### config.mk
export PLATFORM = ihp-sg13g2
export DESIGN_NAME = adc_reader
export DESIGN_NICKNAME = d
export VERILOG_FILES = /design/src/rtl/adc_reader.sv
export SDC_FILE = /design/constraint.sdc
export NUM_CORES = 1
export LEC_CHECK = 0
export BUFFER_PORTS_ARGS = -buffer_cell sg13g2_buf_2
export CELL_PAD_IN_SITES_DETAIL_PLACEMENT = 1
export CELL_PAD_IN_SITES_GLOBAL_PLACEMENT = 1
export CORE_MARGIN = 25
export CORE_UTILIZATION = 42
export DETAILED_ROUTE_END_ITERATION = 8
export PLACE_DENSITY = 0.78
export SKIP_CTS_REPAIR_TIMING = 1
export SLEW_MARGIN = 30
export SYNTH_ARGS = -nofsm -noshare
export SYNTH_HDL_FRONTEND = slang
export SYNTH_SLANG_ARGS = --single-unit
### constraint.sdc
create_clock -name clk_100M -period 1.8 [get_ports clk_100M]
set_input_delay 0.27 -clock clk_100M [delete_from_list [all_inputs] [get_ports clk_100M]]
set_output_delay 0.27 -clock clk_100M [all_outputs]
set_load 0.02 [all_outputs]
### src/rtl/adc_reader.sv
// Serial ADC frame reader: drives chip select and serial clock, shifts one
// MSB-first word per frame and hands it out through a valid/ready register.
module adc_reader #(
  parameter int unsigned SCLK_DIV = 4,
  parameter int unsigned NBITS    = 16,
  parameter int unsigned CS_SETUP = 2,
  parameter int unsigned CS_QUIET = 4
) (
  input  logic             clk_100M,
  input  logic             rst,
  input  logic             start,
  output logic             busy,
  output logic             adc_cs,
  output logic             adc_sclk,
  input  logic             adc_sdo,
  output logic [NBITS-1:0] sample,
  output logic             sample_valid,
  input  logic             sample_ready,
  output logic             overrun
);

  typedef enum logic [1:0] {IDLE, SETUP, SHIFT, QUIET} state_e;

  localparam logic [7:0] SETUP_LAST = 8'(CS_SETUP - 1);
  localparam logic [7:0] QUIET_LAST = 8'(CS_QUIET - 1);
  localparam logic [7:0] DIV_LAST   = 8'(SCLK_DIV - 1);
  localparam logic [5:0] BIT_LAST   = 6'(NBITS - 1);

  state_e           state_q, state_d;
  logic [7:0]       cnt_q, cnt_d;     // cycles within SETUP, QUIET or one sclk half-period
  logic [5:0]       bit_q, bit_d;
  logic [NBITS-1:0] shift_q, shift_d;
  logic [NBITS-1:0] sample_q, sample_d;
  logic             busy_q, busy_d;
  logic             cs_q, cs_d;
  logic             sclk_q, sclk_d;
  logic             valid_q, valid_d;
  logic             ovr_q, ovr_d;
  logic             word_load;
  logic             xfer;

  assign xfer = valid_q & sample_ready;

  // NOTE: every variable gets a default before the case so no path leaves
  // one unassigned, which would otherwise infer a latch.
  always_comb begin
    state_d   = state_q;
    cnt_d     = cnt_q;
    bit_d     = bit_q;
    shift_d   = shift_q;
    sample_d  = sample_q;
    cs_d      = cs_q;
    sclk_d    = sclk_q;
    valid_d   = valid_q;
    ovr_d     = ovr_q;
    word_load = 1'b0;

    case (state_q)
      IDLE: begin
        if (start) begin
          state_d = SETUP;
          cs_d    = 1'b0;
          cnt_d   = '0;
          shift_d = '0;
        end
      end
      SETUP: begin
        if (cnt_q == SETUP_LAST) begin
          state_d = SHIFT;
          cnt_d   = '0;
          bit_d   = '0;
        end else begin
          cnt_d = cnt_q + 8'd1;
        end
      end
      SHIFT: begin
        // sclk_q doubles as the phase flag: low phase first, then high phase.
        if (cnt_q == DIV_LAST) begin
          cnt_d = '0;
          if (!sclk_q) begin
            sclk_d  = 1'b1;
            shift_d = (shift_q << 1) | NBITS'(adc_sdo);
          end else begin
            sclk_d = 1'b0;
            if (bit_q == BIT_LAST) begin
              state_d   = QUIET;
              cs_d      = 1'b1;
              word_load = 1'b1;
            end else begin
              bit_d = bit_q + 6'd1;
            end
          end
        end else begin
          cnt_d = cnt_q + 8'd1;
        end
      end
      QUIET: begin
        if (cnt_q == QUIET_LAST) begin
          state_d = IDLE;
          cnt_d   = '0;
        end else begin
          cnt_d = cnt_q + 8'd1;
        end
      end
      default: state_d = IDLE;
    endcase

    // A load on the same edge as a transfer replaces the consumed word cleanly.
    if (word_load) begin
      sample_d = shift_q;
      valid_d  = 1'b1;
      if (valid_q && !xfer) ovr_d = 1'b1;
    end else if (xfer) begin
      valid_d = 1'b0;
    end

    busy_d = (state_d != IDLE);
  end

  // NOTE: state registers use non-blocking assignments so every register
  // samples the pre-edge values regardless of statement order.
  always_ff @(posedge clk_100M) begin
    if (rst) begin
      state_q  <= IDLE;
      cnt_q    <= '0;
      bit_q    <= '0;
      shift_q  <= '0;
      // NOTE: the data registers are reset too, since sample is visible to
      // the consumer and must read zero after reset.
      sample_q <= '0;
      busy_q   <= 1'b0;
      cs_q     <= 1'b1;
      sclk_q   <= 1'b0;
      valid_q  <= 1'b0;
      ovr_q    <= 1'b0;
    end else begin
      state_q  <= state_d;
      cnt_q    <= cnt_d;
      bit_q    <= bit_d;
      shift_q  <= shift_d;
      sample_q <= sample_d;
      busy_q   <= busy_d;
      cs_q     <= cs_d;
      sclk_q   <= sclk_d;
      valid_q  <= valid_d;
      ovr_q    <= ovr_d;
    end
  end

  assign busy         = busy_q;
  assign adc_cs       = cs_q;
  assign adc_sclk     = sclk_q;
  assign sample       = sample_q;
  assign sample_valid = valid_q;
  assign overrun      = ovr_q;

endmodule

Word-level counts from Yosys, hierarchy flattened:

Index checks and enable logic that the tools add are counted.

* logic and storage cells: 72
* input bits: 5
* bits in registers: 53

* eq/ne operators: 13
* reductions and logical operators: 13
* bitwise gates (word level): 2
* muxes and demuxes: 32
* add/subtract/negate cells: 2

Operators with widths (number)
* $mux W16: 3
* $pmux W16 S2: 1
* $mux W6: 4
* $mux W8: 3
* $pmux W8 S3: 1
* $or A16 B1 Y16: 1
* $ne A2 B2 Y1 const B: 7
* $mux W2: 6
* $pmux W6 S2: 1
* $mux W1: 11
* $reduce_and A5 Y1: 2
* $add A8 B1 Y8 const B: 1
* $eq A8 B1 Y1 const B: 1
* $eq A8 B2 Y1 const B: 1
* $pmux W2 S4: 1
* $reduce_bool A2 Y1: 4
* $add A6 B1 Y6 const B: 1
* $eq A6 B4 Y1 const B: 1
* $eq A2 B2 Y1 const B: 2
* $reduce_and A2 Y1: 2
* $reduce_and A4 Y1: 1
* $eq A2 B1 Y1 const B: 1
* $logic_not A2 Y1: 1
* $pmux W1 S2: 1
* other kinds (4): 4

Longest topological paths before layout:

Gate-level depths: netlist of run 1.

* depth after elaboration: 6
* mapped depth: 7

Worst setup path before layout of run 1:

OpenSTA, ideal clock, no wires.

* path kind: register to register
* from: reg cnt_q[6]
* to: reg shift_q[12]
* period minus slack after synthesis: 1197 ps
* stages on the path, launching flop included: 7
* setup time: 117 ps
* arrival time: 1081 ps
* path buffers: 1
* slack: 603 ps
* data required time: 1683 ps
* cell sequence: dfrbpq_1 > nor4_2 > nand3_1 > nor4_2 > buf_8 > and2_1 > a21o_1

* cells in the longest elaborated chain, start to end: 3

Ends and longest elaborated chain
* start: declaration: line 30 `logic [7:0] cnt_q, cnt_d;`
* start signal: assignment: line 138 `cnt_q <= cnt_d;`
* $eq A8 B2 Y1: line 78 `if (cnt_q == DIV_LAST) begin`
* $ne A2 B2 Y1 (no line)
* $reduce_and A4 Y1 (no line)
* end signal: assignment: line 140 `shift_q <= shift_d;`
* end: declaration: line 32 `logic [NBITS-1:0] shift_q, shift_d;`

No other way between the ends.
A chain may end at the register's enable or synchronous reset.

Final worst setup path of run 1:

* from: reg cnt_q[2]
* to: reg shift_q[11]

The elaborated chain is that of the path after synthesis.

==> results.cfg, run 1 <==
[critical_path]
end_kind = register
cp.arrival_ns = 1.50
critical_path_required_ns = 1.93
regToRegSetupSlack_ns = 0.42
crit_type = register to register
cp_max_fo = 8
startpoint_type = register

[detailed_routing]
ant_nets = 0
wl_per_cell_um = 22.6
dr.pass1.iters = 4
drt_iter0_drc = 107
drt-total-wl_um = 8190
vias_per_cell = 5.60
num_vias = 2031
drc = 0

[final_layout]
syn_to_final_growth_pct = 16.1
layout.cells.most_common_list = 53 x dfrbpq_1, 53 x tiehi, 28 x a21oi_1
fin_nets = 367
fill_cells = 744
layout.cells.non_filler = 363
antenna_cells = 0
drive_above_1_share_pct = 10.2
design_area_um2 = 5390

[power_and_ir_drop]
worst_ir_drop_vdd_v = 0.00349
powerDensity_nw_per_um2 = 409
leakagePower_nw = 316
power_w = 0.00220

[run_status]
status = complete, no violations

[die]
initial_core_util_pct = 43.4
taps = 0
core-area_um2 = 10700
die_y_um = 155
die_area_um2 = 24100
die_w_um = 155
ioPinCount = 26
row_count = 27

[timing]
fin_setup_tns_ns = 0
period_needed_ns = 1.38
rsz0062_at_grt = no
slew_headroom_pct = 88.5
max_freq_mhz = 727
skew_ns = 0.00640
timing.final.crit_share_pct = 76.4
hold_violations = 0
finalSetupViolations = 0
tightest_slew_ns = 0.287
drv_fanout = 0
drv_slew = 0

[synthesis]
netlist_area_um2 = 4640
yosysUniqueCellTypes = 27
synth_seq_cells = 53
syn_area_per_cell_um2 = 17.2
synth_cells = 269
ys_warn_count = 1
seq_area_frac_synth_pct = 56.0

[place]
dpl_cell_area_um2 = 5240
hpwl_um = 6330
place.gp.congestion = 0.470
dp_cells = 351
port-buffer-count = 25

[global_route]
grt_pass1_wl_um = 13300
gr-total-overflow = 0
grt_usage_pct = 4.93
antenna_found_initial = 0
grt_pass1_vias = 2155
grt_max_degree = 9

[cts]
clock_latency_ns = 0.24
ctsRootBufferMaster = buf_4
clock-sinks = 53
htreeDepth = 3
cts_tree = done
cts.clk_slew.worst_paths_ns = 0.05
clk_path_buf_depth = 2
numCtsBuffers = 9

[flow_run]
maxCapViolCount = 0

[min_path]
hold_path_class = input port to register
## Yosys cell counts
library cell	number	area share (%)
a21o_1	17	4.7
a21oi_1	28	5.5
a221oi_1	4	1.3
a22oi_1	4	0.94
and2_1	21	4.1
and3_1	3	0.82
and4_1	3	0.94
buf_1	9	1.4
buf_2	4	0.78
buf_8	2	1.0
dfrbpq_1	53	56
inv_1	6	0.70
nand2_1	26	4.1
nand2b_1	21	4.1
nand3_1	4	0.78
nand3b_1	2	0.55
nand4_1	2	0.47
nor2_1	19	3.0
nor2b_1	8	1.6
nor3_1	2	0.39
nor3_2	1	0.35
nor4_1	2	0.47
nor4_2	2	0.94
o21ai_1	22	4.3
or2_1	1	0.20
tiehi	1	0.16
xnor2_1	2	0.63
## where the power goes
| part | switching, W | internal [W] |
|---|---|---|
| combinational | 0.0000997 | 0.0000387 |
| clock | 0.000261 | 0.000190 |
| sequential | 0.00000947 | 0.00160 |
## stage by stage
stage / hold WS (ns) / setup WS [ns] / utilization, %
floorplan: 0.265 / 0.603 / -
global placement: 0.278 / 0.440 / 49.1
detailed placement: 0.278 / 0.415 / 49.1
CTS: 0.206 / 0.394 / 50.4
global route: 0.196 / 0.255 / 50.4
finish: 0.212 / 0.425 / 50.4
## critical path, stage by stage, from the launching register on
cell and delay, ns:
dfrbpq_1 0.23, nor4_2 0.20, nand3_1 0.25, a221oi_1 0.18
nor2_1 0.09, buf_1 0.16, a21o_1 0.15
## routing by layer
| metal | global-route usage [%] | wire (um) | vias up |
|---|---|---|---|
| Metal5 | 0 | 0 | - |
| Metal4 | 0 | 59 | 0 |
| Metal3 | 7.15 | 3390 | 12 |
| Metal2 | 13.3 | 4740 | 926 |
| Metal1 | - | - | 1093 |
## worst paths after layout
check             depth (start not counted)                       end                   from
hold reg to reg                           2      overrun$_SDFFE_PP0P_   overrun$_SDFFE_PP0P_
setup / recovery                          6  shift_q[11]$_SDFFE_PP0P_  cnt_q[2]$_SDFFE_PP0P_
hold / removal                            2     adc_sclk$_SDFFE_PP0P_                    rst
setup reg to reg                          6  shift_q[11]$_SDFFE_PP0P_  cnt_q[2]$_SDFFE_PP0P_
## registers in the layout (all words and copies together), names as in the netlist, 2 cells and up
| register | cells |
|---|---|
| sample | 16 |
| shift_q | 16 |
| cnt_q | 8 |
| bit_q | 6 |
| state_q | 2 |
## kinds of logic (layout without fill, tap and decap cells)
group	after synthesis	after routing	share of synthesized area (%)
AOI/OAI and AO/OA	75	75	16.6
xor gates and xnor gates	2	2	0.626
buffers and inverters	21	63	3.91
DFF	53	53	56.0
other	1	53	0.156
and+or+nand+nor	117	117	22.7
## layout make-up
class / count / area [um2] / area share, %
Sequential cell: 53 / 2600 / 48.2
Multi-Input combinational cell: 194 / 1850 / 34.4
Tie cell: 53 / 385 / 7.14
Timing Repair Buffer: 45 / 372 / 6.90
Clock buffer: 9 / 131 / 2.43
Inverter: 6 / 32.7 / 0.606
Clock inverter: 3 / 16.3 / 0.303
Note: power is estimated with default switching activity, not from simulation.
==> run 2, diff against run 1 <==
PLACE_DENSITY = 0.81   (was 0.78)
clock period = 1.22 ns   (was 1.8 ns; I/O delays follow)
==> run 2 against run 1 <==
The flow now finishes with violations (setup timing); clock skew is 0.0013 ns lower; utilization rose by 4.6 points; first-iteration DRC count grew 12%; largest power group unchanged; critical path depth unchanged; setup slack got worse by 0.48 ns; global-route usage grew 0.20 points; clock power increased by 46%.
==> results.cfg, run 2 (synthesized netlist as in run 1, its figures left out) <==
[min_path]
holdPathStages = 4
hold_start = sample_ready
hold_end = sample_valid$_SDFFE_PP0P_
hold_path_class = input port to register

[detailed_routing]
metal4WireLength_um = 98
wl_metal3_um = 3370
ant_nets = 0
wl_metal2_um = 5320
drc = 0
dr.pass1.iters = 4
wl_per_cell_um = 22.6
num_vias = 2128
vias_per_cell = 5.47
drt-total-wl_um = 8800
drt_iter0_drc = 120

[place]
dpl_cell_area_um2 = 5450
port-buffer-count = 25
place.gp.congestion = 0.459
hpwl_um = 6640

[critical_path]
cp.arrival_ns = 1.39
crit_type = register to register
worst-path-buf-inv = 1
crit_slowest_cell = nor4_2
rr_worst_depth = 6
r2r_end = shift_q[14]$_SDFFE_PP0P_
reg2reg_from = cnt_q[2]$_SDFFE_PP0P_
cpMostUsedCell = nor4_2
cp-startpoint = cnt_q[2]$_SDFFE_PP0P_
startpoint_type = register
end_kind = register
critical_path_required_ns = 1.34
worstPathCellList = nor4_2 -> nand3_1 -> nor4_2 -> buf_4 -> and2_1 -> a21o_1
slowest_delay_ns = 0.23
cp_max_fo = 8
crit_family = simple AND/OR/NAND/NOR gates
regToRegSetupSlack_ns = -0.05

[power_and_ir_drop]
worst_ir_drop_vdd_v = 0.00367
powerDensity_nw_per_um2 = 557
power_w = 0.00327
leakagePower_nw = 289

[final_layout]
final_common_cell = tiehi
drive_above_1_share_pct = 19.0
syn_to_final_growth_pct = 26.8
antenna_cells = 0
final-seq-area_um2 = 2600
design_area_um2 = 5880
layout.cells.most_common_list = 53 x tiehi, 51 x dfrbpq_1, 33 x buf_1
multi_input_area_um2 = 1950
fin_nets = 393
fill_cells = 730

[die]
die_y_um = 155
row_count = 27
die_w_um = 155
die_area_um2 = 24100
core-area_um2 = 10700
initial_core_util_pct = 43.4
ioPinCount = 26
taps = 0

[run_status]
violations = setup timing
status = finished, violations left

[timing]
drv_slew = 0
hold_violations = 0
finalSetupViolations = 28
fin_setup_tns_ns = -0.661
tightest_slew_ns = 0.290
drv_fanout = 0
setup_ws_ns = -0.0528
timing.final.crit_share_pct = 104
max_freq_mhz = 786
rsz0062_at_grt = yes
period_needed_ns = 1.27
slew_headroom_pct = 88.4
skew_ns = 0.00514

[cts]
cts_tree = done
cts.clk_slew.worst_paths_ns = 0.05
ctsRootBufferMaster = buf_4
clk_path_buf_depth = 2
clock-sinks = 53
numCtsBuffers = 9
clock_latency_ns = 0.24
htreeDepth = 3

[global_route]
gr-total-overflow = 0
grt_use_metal4_pct = 0
grt_max_degree = 9
busiest_layer = Metal2
metal3_usage_pct = 7.22
grt_usage_pct = 5.12
grt_pass1_vias = 2235
grt_pass1_wl_um = 13900
grt_use_metal2_pct = 14.1
antenna_found_initial = 0

[flow_run]
maxCapViolCount = 0
[run 2: cell types whose count changed in the layout (fill, tap and decap cells not counted), moves of 4 or more]
| cell | delta |
|---|---|
| a21oi_1 | -9 |
| a21oi_2 | +9 |
| buf_1 | +13 |
| buf_4 | +4 |
| buf_8 | +6 |
| nand2_1 | -9 |
| nand2_2 | +9 |
[run 2: final cells by class]
cell class | count | share of cell area [%]
Sequential cell | 53 | 44.2
Multi-Input combinational cell | 194 | 33.1
Timing Repair Buffer | 71 | 13.0
Inverter | 6 | 0.586
Clock buffer | 9 | 2.22
Clock inverter | 3 | 0.278
Tie cell | 53 | 6.54
[run 2: per-stage QoR]
step	std cells	worst slack (ns)	hold WS, ns	util (%)
global route	389	-0.142	0.139	55.1
global placement	373	0.0452	0.277	51.0
detailed placement	373	-0.0715	0.279	51.0
CTS	385	-0.0807	0.144	52.4
floorplan	321	0.0228	0.265	-
finish	389	-0.0528	0.162	55.1
[run 2: where the power goes]
part | internal [W] | switching [W]
registers | 0.00237 | 0.0000121
logic | 0.0000798 | 0.000157
clock network | 0.000280 | 0.000379
[run 2: worst register-to-register path: stages (launching register included)]
cell	delay (ns)
dfrbpq_2	0.20
nor4_2	0.23
nand3_1	0.20
nor4_2	0.17
buf_4	0.17
and2_1	0.10
a21o_1	0.09
[run 2: how the worst max path moves through the flow]
stage / endpoint / slack (ns) / depth (start not counted)
finish: shift_q[14]$_SDFFE_PP0P_ / -0.05 / 6
global route: bit_q[5]$_SDFFE_PP0P_ / -0.14 / 6
CTS: shift_q[3]$_SDFFE_PP0P_ / -0.08 / 6
detailed placement: shift_q[3]$_SDFFE_PP0P_ / -0.07 / 6
global placement: shift_q[0]$_SDFFE_PP0P_ / 0.05 / 6
floorplan: shift_q[12]$_SDFFE_PP0P_ / 0.02 / 6
[run 2: per-layer routing]
metal,part of all wire [%],up-vias
Metal1,-,1156
Metal2,60,942
Metal3,38,28
Metal4,1.1,2
Metal5,0.080,-
